The PDK used here is IHP SG13G2 with a modified .lib file: the timing, capacitance and power values were changed, while the .lef, .gds and wire RC files are unchanged. All results below are for the modified .lib, and differ from what the original PDK gives.

--- src/rtl/pbpix_rr_arbiter.sv ---
// Round-robin arbiter merging NREQ pbpix producers into one tagged output register.
// Define PBPIX_ARB_ZERO_SKIP_EN to absorb zero-flagged beats at the arbiter and count them in skip_cnt.
module pbpix_rr_arbiter #(
  parameter int NREQ = 4,
  parameter int DW   = 16,
  parameter int IDW  = $clog2(NREQ),
  parameter int CW   = 16
) (
  input  logic               i_clk,
  input  logic               i_rstn,
  input  logic [NREQ-1:0]    in_rdy,
  output logic [NREQ-1:0]    in_ack,
  input  logic [NREQ-1:0]    in_zero,
  input  logic [NREQ*DW-1:0] in_data,
  output logic               out_rdy,
  input  logic               out_ack,
  output logic               out_zero,
  output logic [DW-1:0]      out_data,
  output logic [IDW-1:0]     out_id
`ifdef PBPIX_ARB_ZERO_SKIP_EN
  ,
  output logic [CW-1:0]      skip_cnt
`endif
);

`ifdef PBPIX_ARB_ZERO_SKIP_EN
  localparam bit ZS = 1'b1;
`else
  localparam bit ZS = 1'b0;
`endif

  logic [IDW-1:0]  ptr;
  logic            load_ok;
  logic [NREQ-1:0] eligible;
  logic            gnt_vld;
  logic [IDW-1:0]  gnt_idx;
  logic [IDW:0]    cand;
  logic [NREQ-1:0] ack_vec;
  logic [DW-1:0]   sel_data;
  logic            sel_zero;
  logic            absorb;
  logic            load;

  assign load_ok = !out_rdy || out_ack;

  // Zero beats never touch the slot, so they stay eligible while it is full.
  always_comb begin
    eligible = '0;
    for (int i = 0; i < NREQ; i++) begin
      eligible[i] = in_rdy[i] && (load_ok || (ZS && in_zero[i]));
    end
  end

  // Search ptr, ptr+1, ... with an explicit wrap so non-power-of-two NREQ works.
  always_comb begin
    gnt_vld = 1'b0;
    gnt_idx = '0;
    cand    = '0;
    for (int k = 0; k < NREQ; k++) begin
      cand = {1'b0, ptr} + (IDW+1)'(k);
      if (cand >= (IDW+1)'(NREQ)) begin
        cand = cand - (IDW+1)'(NREQ);
      end
      if (!gnt_vld && eligible[cand[IDW-1:0]]) begin
        gnt_vld = 1'b1;
        gnt_idx = cand[IDW-1:0];
      end
    end
  end

  always_comb begin
    sel_data = '0;
    sel_zero = 1'b0;
    ack_vec  = '0;
    for (int i = 0; i < NREQ; i++) begin
      if (gnt_idx == IDW'(i)) begin
        sel_data = in_data[i*DW +: DW];
        sel_zero = in_zero[i];
      end
    end
    if (gnt_vld) begin
      ack_vec[gnt_idx] = 1'b1;
    end
  end

  // Only the output is gated; internal state is already held in reset.
  assign in_ack = ack_vec & {NREQ{i_rstn}};
  assign absorb = gnt_vld && ZS && sel_zero;
  assign load   = gnt_vld && !absorb;

  always_ff @(posedge i_clk or negedge i_rstn) begin
    if (!i_rstn) begin
      out_rdy  <= 1'b0;
      out_zero <= 1'b0;
      out_data <= '0;
      out_id   <= '0;
    end else if (load) begin
      out_rdy  <= 1'b1;
      out_zero <= ZS ? 1'b0 : sel_zero;
      out_data <= sel_data;
      out_id   <= gnt_idx;
    end else if (out_ack) begin
      out_rdy  <= 1'b0;
    end
  end

  always_ff @(posedge i_clk or negedge i_rstn) begin
    if (!i_rstn) begin
      ptr <= '0;
    end else if (gnt_vld) begin
      ptr <= (gnt_idx == IDW'(NREQ-1)) ? '0 : gnt_idx + IDW'(1);
    end
  end

`ifdef PBPIX_ARB_ZERO_SKIP_EN
  always_ff @(posedge i_clk or negedge i_rstn) begin
    if (!i_rstn) begin
      skip_cnt <= '0;
    end else if (absorb) begin
      skip_cnt <= skip_cnt + CW'(1);
    end
  end
`endif

endmodule

--- config.mk ---
export PLATFORM = ihp-sg13g2
export DESIGN_NAME = pbpix_rr_arbiter
export DESIGN_NICKNAME = d
export VERILOG_FILES = /design/src/rtl/pbpix_rr_arbiter.sv
export SDC_FILE = /design/constraint.sdc
export NUM_CORES = 1
export LEC_CHECK = 0
export BUFFER_PORTS_ARGS = -buffer_cell sg13g2_buf_2
export CAP_MARGIN = 20
export CORE_MARGIN = 25
export CORE_UTILIZATION = 35
export CTS_BUF_LIST = sg13g2_buf_8
export CTS_CLUSTER_DIAMETER = 100
export CTS_CLUSTER_SIZE = 8
export DETAILED_ROUTE_END_ITERATION = 10
export LIB_FILES = /design/modified/sg13g2_stdcell_typ_1p20V_25C.lib
export MAX_ROUTING_LAYER = Metal4
export SLEW_MARGIN = 20
export SYNTH_ARGS = -nofsm -noshare
export SYNTH_HDL_FRONTEND = slang
export SYNTH_SLANG_ARGS = --single-unit
--- constraint.sdc ---
create_clock -name i_clk -period 2.3 [get_ports i_clk]
set_clock_uncertainty 0.15 [all_clocks]
set_input_delay 0.46 -clock i_clk [delete_from_list [all_inputs] [get_ports i_clk]]
set_output_delay 0.46 -clock i_clk [all_outputs]
set_load 0.02 [all_outputs]
--- ihp-sg13g2_excerpts/config.mk ---
# From ihp-sg13g2/config.mk (excerpt)
# The design's config.mk overrides what is set with ?=.
export DONT_USE_CELLS += \
sg13g2_lgcp_1 \
sg13g2_sighold \
sg13g2_slgcp_1 \
sg13g2_dfrbp_2
export IO_PLACER_V ?= Metal2
export IO_PLACER_H ?= Metal3
export MIN_ROUTING_LAYER    ?= Metal2
export MAX_ROUTING_LAYER    ?= Metal5
--- ihp-sg13g2_excerpts/tech.lef ---
# From ihp-sg13g2/lef/sg13g2_tech.lef (excerpt)
LAYER Metal2
  TYPE ROUTING ;
  DIRECTION VERTICAL ;
  PITCH 0.48 ;
  WIDTH 0.20 ;
END Metal2
LAYER Metal3
  TYPE ROUTING ;
  DIRECTION HORIZONTAL ;
  PITCH 0.42 ;
  WIDTH 0.20 ;
END Metal3
LAYER Metal4
  TYPE ROUTING ;
  DIRECTION VERTICAL ;
  PITCH 0.48 ;
  WIDTH 0.20 ;
END Metal4
LAYER Metal5
  TYPE ROUTING ;
  DIRECTION HORIZONTAL ;
  PITCH 0.42 ;
  WIDTH 0.20 ;
END Metal5
# From ihp-sg13g2/lef/sg13g2_stdcell.lef (excerpt)
SITE CoreSite
  CLASS CORE ;
  SIZE 0.48 BY 3.78 ;
END CoreSite
--- ihp-sg13g2_excerpts/setRC.tcl ---
# From ihp-sg13g2/setRC.tcl (excerpt)
# Resistance in kohm and capacitance in pF, per um of wire. Final timing uses extracted values instead.
set_layer_rc -layer Metal2 -resistance 2.53519E-03 -capacitance 1.69121E-04
set_layer_rc -layer Metal3 -resistance 1.54329E-03 -capacitance 1.82832E-04
set_layer_rc -layer Metal4 -resistance 6.31424E-04 -capacitance 1.66454E-04
set_layer_rc -layer Metal5 -resistance 6.84051E-04 -capacitance 8.57431E-05
set_wire_rc -signal -resistance 2.07259E-03 -capacitance 1.73072E-04
set_wire_rc -clock -resistance 2.48603E-03 -capacitance 1.44812E-04
--- ihp-sg13g2_excerpts/modified/cells.lib ---
/* modified .lib: these are not the original PDK's values */
/* An excerpt, not the whole library; the values are the modified ones that the flow read. Cells:
   for some kinds of gate, the type with the most total area after synthesis (run 1). Some cells of
   the worst setup path after synthesis (run 1) are included. Some of that path's arcs have their
   delay table, with only the index points near the path's slews and loads. The other tables are
   samples, cut to their first index points. Other cells, attributes and tables are omitted. */
/* /design/modified/sg13g2_stdcell_typ_1p20V_25C.lib (modified) */
library (sg13g2_stdcell_typ_1p20V_25C) {
  delay_model : table_lookup;
  capacitive_load_unit (1,pf);
  leakage_power_unit : "1pW";
  time_unit : "1ns";
  voltage_unit : "1V";
  input_threshold_pct_fall : 50;
  input_threshold_pct_rise : 50;
  nom_voltage : 1.2;
  output_threshold_pct_fall : 50;
  output_threshold_pct_rise : 50;
  slew_lower_threshold_pct_fall : 20;
  slew_lower_threshold_pct_rise : 20;
  slew_upper_threshold_pct_fall : 80;
  slew_upper_threshold_pct_rise : 80;
  power_lut_template (POWER_7x7ds1) {
    variable_1 : input_transition_time;
    variable_2 : total_output_net_capacitance;
  }
  lu_table_template (TIMING_DELAY_7x7ds1) {
    variable_1 : input_net_transition;
    variable_2 : total_output_net_capacitance;
  }
  power_lut_template (passive_POWER_7x1ds1) {
    variable_1 : input_transition_time;
  }
  cell (sg13g2_a221oi_1) {
    area : 14.5152;
    cell_leakage_power : 74.1923;
    pin (Y) {
      direction : "output";
      function : "!((A1*A2)+(B1*B2)+C1)";
      max_capacitance : 0.3;
      timing () {
        related_pin : "A1";
        timing_sense : negative_unate;
        timing_type : combinational;
        cell_rise (TIMING_DELAY_7x7ds1) {
          index_1 ("0.0186, 0.0966, 0.174");
          index_2 ("0.001, 0.0234");
          values ( \
            "0.104654, 0.301203", \
            "0.132434, 0.331044", \
            "0.151715, 0.353538" \
          );
        }
      }
      internal_power () {
        related_pin : "C1";
        rise_power (POWER_7x7ds1) {
          index_1 ("0.0186, 0.0966");
          index_2 ("0.001, 0.0234");
          values ( \
            "0.00246615, 0.00267292", \
            "0.00237133, 0.00251477" \
          );
        }
      }
    }
    pin (A1) {
      direction : "input";
      capacitance : 0.00332254;
      rise_capacitance : 0.0032942;
      fall_capacitance : 0.00335087;
    }
    pin (A2) {
      direction : "input";
      capacitance : 0.00336277;
      rise_capacitance : 0.00341685;
      fall_capacitance : 0.00330869;
    }
    pin (B1) {
      direction : "input";
      capacitance : 0.00327547;
      rise_capacitance : 0.00326616;
      fall_capacitance : 0.00328479;
    }
    pin (B2) {
      direction : "input";
      capacitance : 0.00338306;
      rise_capacitance : 0.00345548;
      fall_capacitance : 0.00331065;
    }
    pin (C1) {
      direction : "input";
      capacitance : 0.00319861;
      rise_capacitance : 0.00328537;
      fall_capacitance : 0.00311184;
    }
  }
  cell (sg13g2_and2_1) {
    area : 9.072;
    cell_leakage_power : 104.584;
    pin (X) {
      direction : "output";
      function : "(A*B)";
      max_capacitance : 0.3;
    }
    pin (A) {
      direction : "input";
      capacitance : 0.00259341;
      rise_capacitance : 0.00259526;
      fall_capacitance : 0.00259155;
    }
    pin (B) {
      direction : "input";
      capacitance : 0.00258684;
      rise_capacitance : 0.00264129;
      fall_capacitance : 0.00253239;
    }
  }
  cell (sg13g2_and3_1) {
    area : 12.7008;
    pin (X) {
      direction : "output";
      function : "(A*B*C)";
      max_capacitance : 0.3;
      timing () {
        related_pin : "C";
        timing_sense : positive_unate;
        timing_type : combinational;
        cell_rise (TIMING_DELAY_7x7ds1) {
          index_1 ("0.0186, 0.0966");
          index_2 ("0.001, 0.0234");
          values ( \
            "0.0926694, 0.160492", \
            "0.1188, 0.18721" \
          );
        }
      }
    }
    pin (A) {
      direction : "input";
      capacitance : 0.00258643;
      rise_capacitance : 0.00257917;
      fall_capacitance : 0.00259369;
    }
    pin (B) {
      direction : "input";
      capacitance : 0.0025647;
      rise_capacitance : 0.00260766;
      fall_capacitance : 0.00252174;
    }
    pin (C) {
      direction : "input";
      capacitance : 0.00257293;
      rise_capacitance : 0.00262814;
      fall_capacitance : 0.00251772;
    }
  }
  cell (sg13g2_buf_1) {
    area : 7.2576;
    pin (X) {
      direction : "output";
      function : "A";
      max_capacitance : 0.3;
      timing () {
        related_pin : "A";
        timing_sense : positive_unate;
        timing_type : combinational;
        cell_rise (TIMING_DELAY_7x7ds1) {
          index_1 ("0.0186, 0.0966, 0.174");
          index_2 ("0.0234, 0.039");
          values ( \
            "0.121081, 0.166836", \
            "0.156689, 0.202519", \
            "0.179318, 0.22506" \
          );
        }
      }
    }
    pin (A) {
      direction : "input";
      capacitance : 0.00210495;
      rise_capacitance : 0.00213224;
      fall_capacitance : 0.00207767;
    }
  }
  cell (sg13g2_buf_16) {
    area : 45.36;
    cell_leakage_power : 997.481;
    pin (X) {
      direction : "output";
      function : "A";
      max_capacitance : 4.8;
    }
    pin (A) {
      direction : "input";
      capacitance : 0.0158564;
      rise_capacitance : 0.0161223;
      fall_capacitance : 0.0155905;
    }
  }
  cell (sg13g2_dfrbpq_1) {
    area : 48.9888;
    cell_leakage_power : 428.833;
    pin (Q) {
      direction : "output";
      function : "IQ";
      max_capacitance : 0.3;
      timing () {
        related_pin : "CLK";
        timing_sense : non_unate;
        timing_type : rising_edge;
        cell_rise (TIMING_DELAY_7x7ds1) {
          index_1 ("0.0186, 0.0966, 0.174");
          index_2 ("0.001, 0.0234");
          values ( \
            "0.161001, 0.228203", \
            "0.199699, 0.267493", \
            "0.226139, 0.293807" \
          );
        }
      }
    }
    pin (CLK) {
      direction : "input";
      capacitance : 0.00271429;
      rise_capacitance : 0.00290996;
      fall_capacitance : 0.002486;
      internal_power () {
        rise_power (passive_POWER_7x1ds1) {
          index_1 ("0.0186, 0.0966, 0.174");
          values ( \
            "0.00916884, 0.00884821, 0.00887013" \
          );
        }
      }
    }
    pin (D) {
      direction : "input";
      capacitance : 0.00139123;
      rise_capacitance : 0.00138134;
      fall_capacitance : 0.00140113;
    }
    pin (RESET_B) {
      direction : "input";
      capacitance : 0.00498493;
      rise_capacitance : 0.00499466;
      fall_capacitance : 0.00497681;
    }
    ff (IQ,IQN) {
      clear : "RESET_B'";
      clocked_on : "CLK";
      next_state : "D";
    }
  }
  cell (sg13g2_inv_1) {
    area : 5.4432;
    cell_leakage_power : 54.1828;
    pin (Y) {
      direction : "output";
      function : "!(A)";
      max_capacitance : 0.3;
      timing () {
        related_pin : "A";
        timing_sense : negative_unate;
        timing_type : combinational;
        cell_rise (TIMING_DELAY_7x7ds1) {
          index_1 ("0.0186, 0.0966");
          index_2 ("0.001, 0.0234, 0.039");
          values ( \
            "0.020976, 0.0865948, 0.1307", \
            "0.0406301, 0.129927, 0.175789" \
          );
        }
      }
    }
    pin (A) {
      direction : "input";
      capacitance : 0.00375636;
      rise_capacitance : 0.00382415;
      fall_capacitance : 0.00368858;
    }
  }
  cell (sg13g2_mux2_1) {
    area : 18.144;
    cell_leakage_power : 162.584;
    pin (X) {
      direction : "output";
      function : "(!S*A0)+(S*A1)";
      max_capacitance : 0.3;
      timing () {
        related_pin : "A0";
        timing_sense : positive_unate;
        timing_type : combinational;
        cell_rise (TIMING_DELAY_7x7ds1) {
          index_1 ("0.0186, 0.0966, 0.174");
          index_2 ("0.001, 0.0234");
          values ( \
            "0.0839835, 0.159055", \
            "0.121735, 0.19716", \
            "0.147425, 0.2238" \
          );
        }
      }
    }
    pin (A0) {
      direction : "input";
      capacitance : 0.00364252;
      rise_capacitance : 0.00369814;
      fall_capacitance : 0.00358688;
    }
    pin (A1) {
      direction : "input";
      capacitance : 0.00377884;
      rise_capacitance : 0.00383424;
      fall_capacitance : 0.00372344;
    }
    pin (S) {
      direction : "input";
      capacitance : 0.00661591;
      rise_capacitance : 0.00667653;
      fall_capacitance : 0.00655528;
    }
  }
  cell (sg13g2_nand2b_2) {
    area : 14.5152;
    pin (Y) {
      direction : "output";
      function : "!(!A_N*B)";
      max_capacitance : 0.6;
      timing () {
        related_pin : "A_N";
        timing_sense : positive_unate;
        timing_type : combinational;
        cell_rise (TIMING_DELAY_7x7ds1) {
          index_1 ("0.0186, 0.0966");
          index_2 ("0.001, 0.0468");
          values ( \
            "0.101851, 0.204345", \
            "0.160971, 0.264408" \
          );
        }
      }
    }
    pin (A_N) {
      direction : "input";
      capacitance : 0.00200171;
      rise_capacitance : 0.0020312;
      fall_capacitance : 0.00197222;
    }
    pin (B) {
      direction : "input";
      capacitance : 0.00511025;
      rise_capacitance : 0.00519463;
      fall_capacitance : 0.00502588;
    }
  }
  cell (sg13g2_nand3_1) {
    area : 9.072;
    cell_leakage_power : 47.9516;
    pin (Y) {
      direction : "output";
      function : "!(A*B*C)";
      max_capacitance : 0.3;
      timing () {
        related_pin : "B";
        timing_sense : negative_unate;
        timing_type : combinational;
        cell_fall (TIMING_DELAY_7x7ds1) {
          index_1 ("0.0966, 0.174");
          index_2 ("0.001, 0.0234");
          values ( \
            "0.118951, 0.334597", \
            "0.144655, 0.381916" \
          );
        }
      }
    }
    pin (A) {
      direction : "input";
      capacitance : 0.00262059;
      rise_capacitance : 0.00265332;
      fall_capacitance : 0.00258786;
    }
    pin (B) {
      direction : "input";
      capacitance : 0.00273864;
      rise_capacitance : 0.00283457;
      fall_capacitance : 0.0026427;
    }
    pin (C) {
      direction : "input";
      capacitance : 0.00271104;
      rise_capacitance : 0.00282123;
      fall_capacitance : 0.00260086;
    }
  }
  cell (sg13g2_nor2_1) {
    area : 7.2576;
    cell_leakage_power : 45.6079;
    pin (Y) {
      direction : "output";
      function : "!(A+B)";
      max_capacitance : 0.3;
      timing () {
        related_pin : "B";
        timing_sense : negative_unate;
        timing_type : combinational;
        cell_fall (TIMING_DELAY_7x7ds1) {
          index_1 ("0.0966, 0.174");
          index_2 ("0.001, 0.0234");
          values ( \
            "0.0393088, 0.109001", \
            "0.0496347, 0.140283" \
          );
        }
      }
    }
    pin (A) {
      direction : "input";
      capacitance : 0.00377044;
      rise_capacitance : 0.0037351;
      fall_capacitance : 0.00380578;
    }
    pin (B) {
      direction : "input";
      capacitance : 0.00361963;
      rise_capacitance : 0.00371103;
      fall_capacitance : 0.00352822;
    }
  }
  cell (sg13g2_nor3_1) {
    area : 9.072;
    pin (Y) {
      direction : "output";
      function : "!(A+B+C)";
      max_capacitance : 0.3;
      timing () {
        related_pin : "A";
        timing_sense : negative_unate;
        timing_type : combinational;
        cell_rise (TIMING_DELAY_7x7ds1) {
          index_1 ("0.0186, 0.0966");
          index_2 ("0.001, 0.0234");
          values ( \
            "0.0698576, 0.250798", \
            "0.0931294, 0.275715" \
          );
        }
      }
    }
    pin (A) {
      direction : "input";
      capacitance : 0.00373362;
      rise_capacitance : 0.00368296;
      fall_capacitance : 0.00378426;
    }
    pin (B) {
      direction : "input";
      capacitance : 0.0037476;
      rise_capacitance : 0.00373569;
      fall_capacitance : 0.00375953;
    }
    pin (C) {
      direction : "input";
      capacitance : 0.00359446;
      rise_capacitance : 0.00369046;
      fall_capacitance : 0.00349846;
    }
  }
  cell (sg13g2_o21ai_1) {
    area : 9.072;
    cell_leakage_power : 102.578;
    pin (Y) {
      direction : "output";
      function : "!((A1+A2)*B1)";
      max_capacitance : 0.3;
      timing () {
        related_pin : "A2";
        timing_sense : negative_unate;
        timing_type : combinational;
        cell_rise (TIMING_DELAY_7x7ds1) {
          index_1 ("0.0186, 0.0966, 0.174");
          index_2 ("0.001, 0.0234");
          values ( \
            "0.0497112, 0.183909", \
            "0.0747128, 0.214193", \
            "0.0922607, 0.243776" \
          );
        }
      }
      internal_power () {
        related_pin : "B1";
        rise_power (POWER_7x7ds1) {
          index_1 ("0.0186, 0.0966");
          index_2 ("0.001, 0.0234");
          values ( \
            "0.00107021, 0.00139475", \
            "0.000973288, 0.00124559" \
          );
        }
      }
    }
    pin (A1) {
      direction : "input";
      capacitance : 0.00306811;
      rise_capacitance : 0.0031524;
      fall_capacitance : 0.00298382;
    }
    pin (A2) {
      direction : "input";
      capacitance : 0.00303995;
      rise_capacitance : 0.00321006;
      fall_capacitance : 0.00286983;
    }
    pin (B1) {
      direction : "input";
      capacitance : 0.00292076;
      rise_capacitance : 0.00300265;
      fall_capacitance : 0.00283887;
    }
  }
  cell (sg13g2_or3_1) {
    area : 12.7008;
    cell_leakage_power : 99.9769;
    pin (X) {
      direction : "output";
      function : "(A+B+C)";
      max_capacitance : 0.3;
      timing () {
        related_pin : "A";
        timing_sense : positive_unate;
        timing_type : combinational;
        cell_rise (TIMING_DELAY_7x7ds1) {
          index_1 ("0.0186, 0.0966, 0.174");
          index_2 ("0.001, 0.0234");
          values ( \
            "0.0587463, 0.120299", \
            "0.0959522, 0.157864", \
            "0.121247, 0.184153" \
          );
        }
      }
    }
    pin (A) {
      direction : "input";
      capacitance : 0.0025164;
      rise_capacitance : 0.00252667;
      fall_capacitance : 0.00250615;
    }
    pin (B) {
      direction : "input";
      capacitance : 0.0024518;
      rise_capacitance : 0.00248745;
      fall_capacitance : 0.00241615;
    }
    pin (C) {
      direction : "input";
      capacitance : 0.00233099;
      rise_capacitance : 0.00242441;
      fall_capacitance : 0.00223758;
    }
  }
  cell (sg13g2_xnor2_1) {
    area : 14.5152;
    cell_leakage_power : 142.18;
    pin (Y) {
      direction : "output";
      function : "!(A^B)";
      max_capacitance : 0.3;
      timing () {
        related_pin : "A";
        timing_sense : non_unate;
        timing_type : combinational;
        cell_rise (TIMING_DELAY_7x7ds1) {
          index_1 ("0.0186, 0.0966");
          index_2 ("0.001, 0.0234, 0.039");
          values ( \
            "0.0522203, 0.178958, 0.265293", \
            "0.0786603, 0.20984, 0.296524" \
          );
        }
      }
    }
    pin (A) {
      direction : "input";
      capacitance : 0.0062964;
      rise_capacitance : 0.00633358;
      fall_capacitance : 0.00625923;
    }
    pin (B) {
      direction : "input";
      capacitance : 0.00569891;
      rise_capacitance : 0.00572276;
      fall_capacitance : 0.00567505;
    }
  }
}
The following results are with the modified .lib, not the original.
-- Cells and area after synthesis (run 1), for the excerpt's cell types
- cells by type (cell ; count ; area (um2)):
    dfrbpq_1 ; 22 ; 1077.8
    a221oi_1 ; 37 ; 537.1
    o21ai_1 ; 39 ; 353.8
    nand3_1 ; 37 ; 335.7
    or3_1 ; 19 ; 241.3
    buf_16 ; 4 ; 181.4
    and2_1 ; 18 ; 163.3
    buf_1 ; 11 ; 79.8
    nor2_1 ; 8 ; 58.1
    mux2_1 ; 2 ; 36.3
    nand2b_2 ; 2 ; 29.0
    nor3_1 ; 2 ; 18.1
    xnor2_1 ; 1 ; 14.5
    and3_1 ; 1 ; 12.7
    inv_1 ; 1 ; 5.4
    other types (14) ; 48 ; 571.5
    all cells ; 252 ; 3715.9

-- Slew, load and delay along the worst setup path after synthesis (run 1)
OpenSTA, ideal clock, no wires.
- path type: in2out
- arrival at the input port: 0.4600 ns
- arcs (cell ; pins ; edges ; input slew (ns) ; fanout ; load (pF) ; cell delay (ns)):
    nand2b_2 ; A_N -> Y ; rise -> rise ; 0.0000 ; 6 ; 0.0210 ; 0.1325
    nand3_1 ; B -> Y ; rise -> fall ; 0.0969 ; 1 ; 0.0029 ; 0.1370
    o21ai_1 ; A2 -> Y ; fall -> rise ; 0.0859 ; 2 ; 0.0054 ; 0.0988
    and3_1 ; C -> X ; rise -> rise ; 0.0836 ; 2 ; 0.0043 ; 0.1244
    buf_1 ; A -> X ; rise -> rise ; 0.0339 ; 10 ; 0.0325 ; 0.1547
    nor2_1 ; B -> Y ; rise -> fall ; 0.1473 ; 4 ; 0.0136 ; 0.0930
    nor3_1 ; A -> Y ; fall -> rise ; 0.0768 ; 1 ; 0.0200 ; 0.2417
- arrival time: 1.4422 ns
- required time: 1.6900 ns
- path slack: 0.2478 ns

The following results are with the modified .lib, not the original.
==> results of run 1 <==
==> flip-flops by register name, indices dropped and copies added, names as in the netlist <==
signal / count
out_rdy: 1
ptr: 2
out_data: 16
out_id: 2
out_zero: 1
==> synthesized netlist by cell type, types with 5 or more instances <==
master    count
o21ai_1      39
a221oi_1     37
nand3_1      37
dfrbpq_1     22
or3_1        19
and2_1       18
buf_1        11
nor2_1        8
buf_2         7
nand2_1       7
buf_8         6
a21o_1        5
==> power groups by stage <==
| stage | Sequential, mW | Combinational (mW) | Clock (mW) |
|---|---|---|---|
| 3_5_place_dp | 0.718 | 1.09 | 0 |
| 3_3_place_gp | 0.714 | 1.08 | 0 |
| 2_1_floorplan | 0.793 | 0.793 | 0 |
| 4_1_cts | 0.714 | 1.10 | 0.223 |
| 5_1_grt | 0.732 | 1.23 | 0.238 |
| 6_report | 0.711 | 1.10 | 0.218 |
==> final timing paths <==
path,endpoint,cells after the start
max in group asynchronous,out_data[9],3
min in group asynchronous,out_data[1],1
setup reg to reg,out_data[10],10
setup / recovery,in_ack[0],8
hold / removal,out_id[0],1
hold reg to reg,out_id[0],1
==> stage by stage <==
stage                     area (um2)  cells  worst slack, ps  util, %
after global routing            4580    374             14.9     45.6
after detailed placement        4440    366              120     44.2
after global placement          4440    366              155     44.2
after CTS                       4570    373              109     45.5
after floorplan                 3720    252              248        -
final                           4580    374              130     45.6
==> repair_timing <==
item	4_1_cts	5_1_grt
resized for setup	0	2
setup buffers	0	1
setup endpoints to repair	0	2
==> worst max-delay path: stages <==
cell and delay, ps:
buf_2 60, nor2b_1 200, a221oi_1 100, a21o_2 170, a221oi_1 220, nor2_1 120, nor3_1 110, buf_2 130
==> metal layers <==
metal   up-vias  GRT usage (%)  wire [um]
Metal1     1214              -          -
Metal4        0          0.269        258
Metal5        -              -          0
Metal3       48           9.71       4750
Metal2     1016           16.1       6100
==> cell type report <==
type,instances,area [um2]
multi-input combinational,198,2120
fill,667,5470
sequential,22,1080
clock inverter,2,10.9
timing repair buffer,146,1240
clock buffer,5,118
inverter,1,5.44
==> cells by family (layout without fill, tap and decap cells) <==
family,Yosys count,in the layout,share of synthesized area (%)
xor+xnor,1,1,0.391
buf+inv,32,154,13.9
compound gates,86,86,27.3
mux,2,2,0.977
simple gates,109,109,28.4
flops,22,22,29.0
==> metrics, run 1 <==
# setup viols final=0; Starting Density=37.0%; crit path DAT=roughly 1600 ps; Die X=about 150 um; vias in the first global route=2446; worst vdd ir=0.00428 V; hpwl dp=around 9400 um; Lkg Pwr=252 nW; height of the die=153 um; GRT Total Usage=8.79%; worst slew pin tran=248 ps; DRC=0; Worst Hold Class=reg2reg; IO Port Bufs=98; Reg power frac=35.1%; most common cell after layout, fill and taps aside=buf_2; H-Tree Depth=2; Worst Setup Start Kind=primary input; critical path class=in2out; max-slew violation count=0; routed wire length per instance=~30 um; Sw Ratio=43.8%; vias per inst=6.09; predominant post-synthesis flop cell=dfrbpq_1; pin count of the biggest net entering global routing=9; share of layout cells above drive strength 1=30.5%; total iterations of the first detailed-routing run=4; # IOs=a little under 100; library cells used by synthesis=29; post-layout net count=roughly 450; Reg clk slew, reported paths=30 ps; CP endpoint kind=output pin; commonest non-fill, non-tap cells in the layout=buf_2 (101), buf_1 (45), o21ai_1 (39); CTS tree=done; FF-to-FF setup slack=330 ps; initial antenna violation count=0; Combinational Power Share=54.1%; Rel. slew slack=between 90% and 100%; Hold WS=163 ps; hold_buf cts=0; Area contributors post-synth=dfrbpq_1 (29%), a221oi_1 (14%), o21ai_1 (9.5%), nand3_1 (9.0%), or3_1 (6.5%); antenna diode count=0; Core ar.=0.0100 mm2; setup TNS=0 ps; Cells after Synth=252; Worst Path Required=around 1700 ps; status=completed; CTS Buf Count=5; Final Cycle Share=94.3%; crit path time final=2170 ps; DRT antenna net count=0; Skew-Pair Late Insertion Delay=about 150 ps; sequential area share after synthesis=29.0%; Yosys warnings=1; crit path max fanout=7; area leader, netlist=dfrbpq_1; buffer depth of the longest clock path=2; RSZ-0062 raised after global routing=no; Syn Std Cell Area=0.00372 mm2; synthesis-to-finish area growth=23.2%; Clk pwr share=between 10% and 20%; syn_area_per_cell=14.7 um2; Routed WL=11100 um; Synth Register Bits=22; total power=2.02 mW; Power Density=442 mW/mm2; Final Hold Viols=0; max-fanout violation count=0; worst setup path start=out_ack; cell internal pwr=1.14 mW; die area=0.0234 mm2; CTS root buf=buf_8; hold_sp=out_id[0]; Syn Nets=~330; routed via count=2278; R2R Path Start=ptr[0]; Max-Cap Viols=0; global route overflow=0; row count=26; Final GP Congestion=0.689; upper clock frequency limit=461 MHz; clk sink count=22; first-pass GRT wire length=16600 um; Yosys top cell area share=between 20 and 30%; DRT iter0 DRCs=174; NetSw=roughly 0.89 mW; Well Taps=0
No activity file was read; power rests on OpenSTA's default activity.
==> inputs of run 2 (changes only) <==
ABC_AREA = 1   (was unset)
CTS_CLUSTER_DIAMETER = 200   (was 100)
The following results are with the modified .lib, not the original.
==> run 2 against run 1 <==
Compared with the run above:
- sequential share of layout area up 0.86 points
- critical path depth is 4 higher
- flip-flop and latch count is the same
- cell area is 3.5% lower
- die area decreased by 6.1%
- area after synthesis fell by 9.0%
- global-route usage fell by 0.50 points
- routed wire length down 11%
- core utilization up 2.4 points
- cell count is 7.0% higher
- critical path type unchanged
- critical endpoint unchanged
- largest cell class unchanged
- highest routed layer unchanged
==> metrics, run 2 <==
global route overflow=0; vias per inst=5.37; R2R Path Start=ptr[1]; Final GP Congestion=0.673; crit path time final=2190 ps; H-Tree Depth=2; most common cell in the synthesized netlist=nor3_1; most common cell after layout, fill and taps aside=buf_2; worst slack, placed=-24.2 ps; pin count of the biggest net entering global routing=9; routed wire length per instance=24.8 um; CTS Buf Count=5; syn_area_per_cell=roughly 12 um2; Starting Density=36.7%; WL Metal3=4120 um; # IOs=99; wl on Metal2=5550 um; antenna diode count=0; CTS tree=done; Die X=approximately 150 um; Final Hold Viols=0; Yosys top cell area share=31.9%; Reg clk slew, reported paths=about 30 ps; routed via count=2147; max-slew violation count=0; initial antenna violation count=0; crit path DAT=1580 ps; Worst Setup Start Kind=primary input; non-filler cells, final=400; post-synthesis mux area share=0%; DRT antenna net count=0; critical path class=in2out; crit path max fanout=4; Cells after Synth=280; die area=0.0220 mm2; commonest non-fill, non-tap cells in the layout=buf_2 (101), inv_1 (64), nor3_1 (61); # setup viols final=0; biggest regs=out_data x16, out_id x2, ptr x2; post-synthesis compound-gate area fraction=12.6%; worst slew pin tran=241 ps; share of layout cells above drive strength 1=a little over a third; buffer depth of the longest clock path=2; CP endpoint kind=output pin; GRT Total Usage=8.29%; clk sink count=22; height of the die=148 um; hold_buf cts=0; upper clock frequency limit=between 400 and 500 MHz; critical path cell sequence=buf_2 -> nor2_2 -> nor3_1 -> nor2_1 -> nor2b_2 -> nor3_2 -> nor2_1 -> nor2b_2 -> nor2_2 -> inv_1 -> nor3_2 -> buf_2; Final Cycle Share=95.0%; Worst Path Required=1690 ps; critical path's slowest cell=nor2b_2; area leader, netlist=dfrbpq_1; Skew-Pair Late Insertion Delay=150 ps; first-pass GRT wire length=roughly 14000 um; largest family of logic cells by synthesized area=simple AND/OR/NAND/NOR gates; top cells by count, synth=nor3_1 (65), inv_1 (62), a21oi_1 (34), nor2_1 (30), dfrbpq_1 (22); Area contributors post-synth=dfrbpq_1 (32%), nor3_1 (17%), inv_1 (10%), a21oi_1 (9.1%), nor3_2 (7.2%); Most flops, register=out_data; sequential area share after synthesis=approximately a third; status=completed; hold_sp=out_data[12]; Final Instance Area=between 0.004 and 0.005 mm2; Core ar.=0.00921 mm2; worst setup path start=out_ack; Syn Std Cell Area=0.00338 mm2; Routed WL=9920 um; Yosys warnings=1; RSZ-0062 raised after global routing=no; max reg flops=16; placed cells=390; Simple-Gate Fraction of Synth Area=37.1%; Buf/Inv on CP=3; CP max stage delay=150 ps; row count=25; CP top delay family=simple AND/OR/NAND/NOR gates; Well Taps=0; total iterations of the first detailed-routing run=4; Worst Setup Slack, final=115 ps; IO Port Bufs=98; post-layout net count=around 480; Worst Hold Class=reg2reg; vias in the first global route=2125; Synth Register Bits=22; hpwl dp=8570 um; Max-Cap Viols=0; Syn Nets=355; Rel. slew slack=90.4%; fraction of synthesized cell area in xor and xnor cells=0.429%; library cells used by synthesis=24; DRT iter0 DRCs=156; CTS root buf=buf_8; dpl cell area=between 0.004 and 0.005 mm2; DRC=0; Hold WS=around 160 ps; synthesis-to-finish area growth=30.6%; predominant post-synthesis flop cell=dfrbpq_1; Metal4 wire length=between 200 and 300 um; max-fanout violation count=0
[run 2: cell count changes after synthesis, moves of 5 or more]
cell and change:
a21oi_1 +32, a221oi_1 -37, and2_1 -17, buf_1 -8, inv_1 +61, nand2_1 -5, nand3_1 -37, nor2_1 +22
nor2_2 +7, nor3_1 +63, nor3_2 +15, o21ai_1 -29, or3_1 -19
[run 2: logic make-up (layout without fill, tap and decap cells)]
logic type / after synthesis / in the layout
buffers and inverters: 81 / 201
AO/OA/AOI/OAI: 46 / 46
XOR/XNOR: 1 / 1
flip-flops: 22 / 22
AND/OR/NAND/NOR: 130 / 130
[run 2: path summary, 6_finish.rpt]
| path | endpoint | cells past startpoint | slack (ps) |
|---|---|---|---|
| min in group asynchronous | out_data[15] | 1 | 360 |
| hold / removal | out_data[12] | 2 | 160 |
| hold reg to reg | out_data[12] | 2 | 160 |
| setup / recovery | in_ack[0] | 12 | 110 |
| max in group asynchronous | ptr[0] | 3 | 1040 |
| setup reg to reg | out_data[0] | 12 | 250 |
[run 2: final cells by class]
type | instances | area, um2
Fill cell | 592 | 4790
Timing Repair Buffer | 129 | 1120
Clock inverter | 2 | 10.9
Clock buffer | 5 | 118
Multi-Input combinational cell | 177 | 1730
Inverter | 65 | 363
Sequential cell | 22 | 1080
[run 2: worst reg2reg max path: cells and delay by family (launching register included)]
family	cells	stage delay, ps
and+or+nand+nor	4	380
xor gates and xnor gates	1	150
AOI/OAI and AO/OA	3	350
DFF	1	280
buffers and inverters	4	620
[run 2: routing by layer]
layer / GRT usage [%] / vias to the layer above / part of all wire, %
Metal3: 8.81 / 53 / 42
Metal2: 15.9 / 938 / 56
Metal4: 0 / 0 / 2.6
Metal1: - / 1156 / -
Metal5: - / - / 0
[run 2: what timing repair did]
action                                  4_1_cts  5_1_grt
gates resized for setup                       0        5
endpoints found under the setup margin        0        9
setup buffers                                 0        3
[run 2: stage by stage]
stage / setup TNS [ps] / utilization, %
4_1_cts: 0 / 47.4
3_3_place_gp: 0 / 46.0
5_1_grt: 0 / 48.0
3_5_place_dp: -58.9 / 46.0
2_1_floorplan: 0 / -
6_report: 0 / 48.0
Power of run 2 is left out: the tool's default activity adds up to more than one toggle a clock period on the data nets, which glitch-free logic cannot reach.
==> inputs of run 3 (changes only) <==
PLACE_DENSITY_LB_ADDON = 0.05   (was unset)
The following results are with the modified .lib, not the original.
==> run 3 against run 2 <==
Compared with the run above:
- cell area up 0.12%
- clock-buffer cell count unchanged
- via count about the same
- core utilization up 0.059 points
- hold slack worse by 1.0 ps
- first-iteration DRC count down 24%
- die area unchanged
- global-route usage up 0.37 points
- fmax down 1.9%
- critical path depth down 1
- register-to-register slack about the same
==> metrics, run 3 (synthesis gave the netlist of run 2 again) <==
die area=0.0220 mm2; max reg flops=16; biggest regs=out_data x16, out_id x2, ptr x2; wl on Metal2=4810 um; hpwl dp=8770 um; height of the die=148 um; share of layout cells above drive strength 1=a little under two fifths; Core ar.=a little over 0.009 mm2; status=completed; R2R Path Start=ptr[0]; Die X=between 100 and 150 um; Final GP Congestion=~0.70; first-pass GRT wire length=14900 um; CP endpoint kind=output pin; max-fanout violation count=0; WL Metal3=5470 um; R2R cell count=12; Routed WL=10300 um; FF-to-FF setup slack=approximately 260 ps; worst setup path start=out_ack; Starting Density=36.7%; Worst Path Required=1690 ps; post-layout net count=473; GRT Total Usage=8.66%; Skew-Pair Late Insertion Delay=150 ps; # setup viols final=0; Worst Hold Class=reg2reg; crit path DAT=1620 ps; CTS root buf=buf_8; DRC=0; max-slew violation count=0; initial antenna violation count=0; antenna diode count=0; Max-Cap Viols=0; Final Cycle Share=96.8%; setup TNS=0 ps; commonest non-fill, non-tap cells in the layout=buf_2 (108), inv_1 (64), nor3_1 (62); Well Taps=0; pin count of the biggest net entering global routing=9; hold depth=2; synthesis-to-finish area growth=30.8%; DRT antenna net count=0; Final Hold Viols=0; upper clock frequency limit=449 MHz; Worst Setup Start Kind=primary input; DRT iter0 DRCs=around 120; crit path max fanout=6; RSZ-0062 raised after global routing=yes; r2r endpoint=out_zero; buffer depth of the longest clock path=2; IO Port Bufs=roughly 100; routed via count=between 2000 and 2500; worst slew pin tran=250 ps; clk sink count=22; global route overflow=0; row count=25; total iterations of the first detailed-routing run=4; routed wire length per instance=25.9 um; H-Tree Depth=2; vias in the first global route=2328; most common cell after layout, fill and taps aside=buf_2; critical path class=in2out; CTS tree=done; # IOs=99; CTS Buf Count=5; hold_sp=out_data[6]; vias per inst=5.39; Reg clk slew, reported paths=about 30 ps; hold_buf cts=0; Most flops, register=out_data; Hold WS=156 ps; Metal4 wire length=47 um; crit path time final=2230 ps; Setup crit end=in_ack[3]; Rel. slew slack=90.0%
run 3: cell types whose count changed in the layout (fill, tap and decap cells not counted):
cell     before  now
nor2b_2       3    2
buf_2       101  108
nor2_1       30   29
nor2_2        8    9
nor3_2       19   18
buf_4         0    2
nor3_1       61   62
nor2b_1       4    5
buf_1        28   17
run 3: metrics by stage:
step / setup slack (ps) / area (um2) / std cells / utilization, %
after floorplan: 176 / 3380 / 280 / -
after global placement: 63.9 / 4250 / 389 / 46.2
after detailed placement: 23.5 / 4250 / 389 / 46.2
after CTS: 55.4 / 4380 / 396 / 47.6
after global routing: -10.1 / 4420 / 398 / 48.0
final: 72.7 / 4420 / 398 / 48.0
run 3: layout make-up:
type	count	area, um2
sequential	22	1080
clock inverter	2	10.9
inverter	65	363
clock buffer	5	118
timing repair buffer	127	1130
fill	596	4790
multi-input combinational	177	1720
run 3: routing by layer:
layer   track usage, %  share of wire, %
Metal2            12.9                47
Metal3            12.0                53
Metal4               0              0.46
Metal5               -                 0
run 3: worst min path at each step:
stage | end | slack, ps
after CTS | out_id[0] | 160
after global routing | out_data[6] | 170
after detailed placement | out_data[6] | 150
final | out_data[6] | 160
after floorplan | out_id[0] | 190
after global placement | out_id[0] | 140
run 3: worst max-delay path, stage by stage:
cell and delay [ps]:
buf_2 80, nor2_2 130, nor3_2 60, nor2_1 100, o21ai_1 130, buf_1 110
nor4_1 130, nor2b_1 70, nor2b_2 110, nor3_1 100, buf_2 140
run 3: timing repair:
action	CTS	global route
gates resized for setup	0	4
setup buffers	0	2
setup endpoints to repair	0	2
Power of run 3 is left out for the same reason.
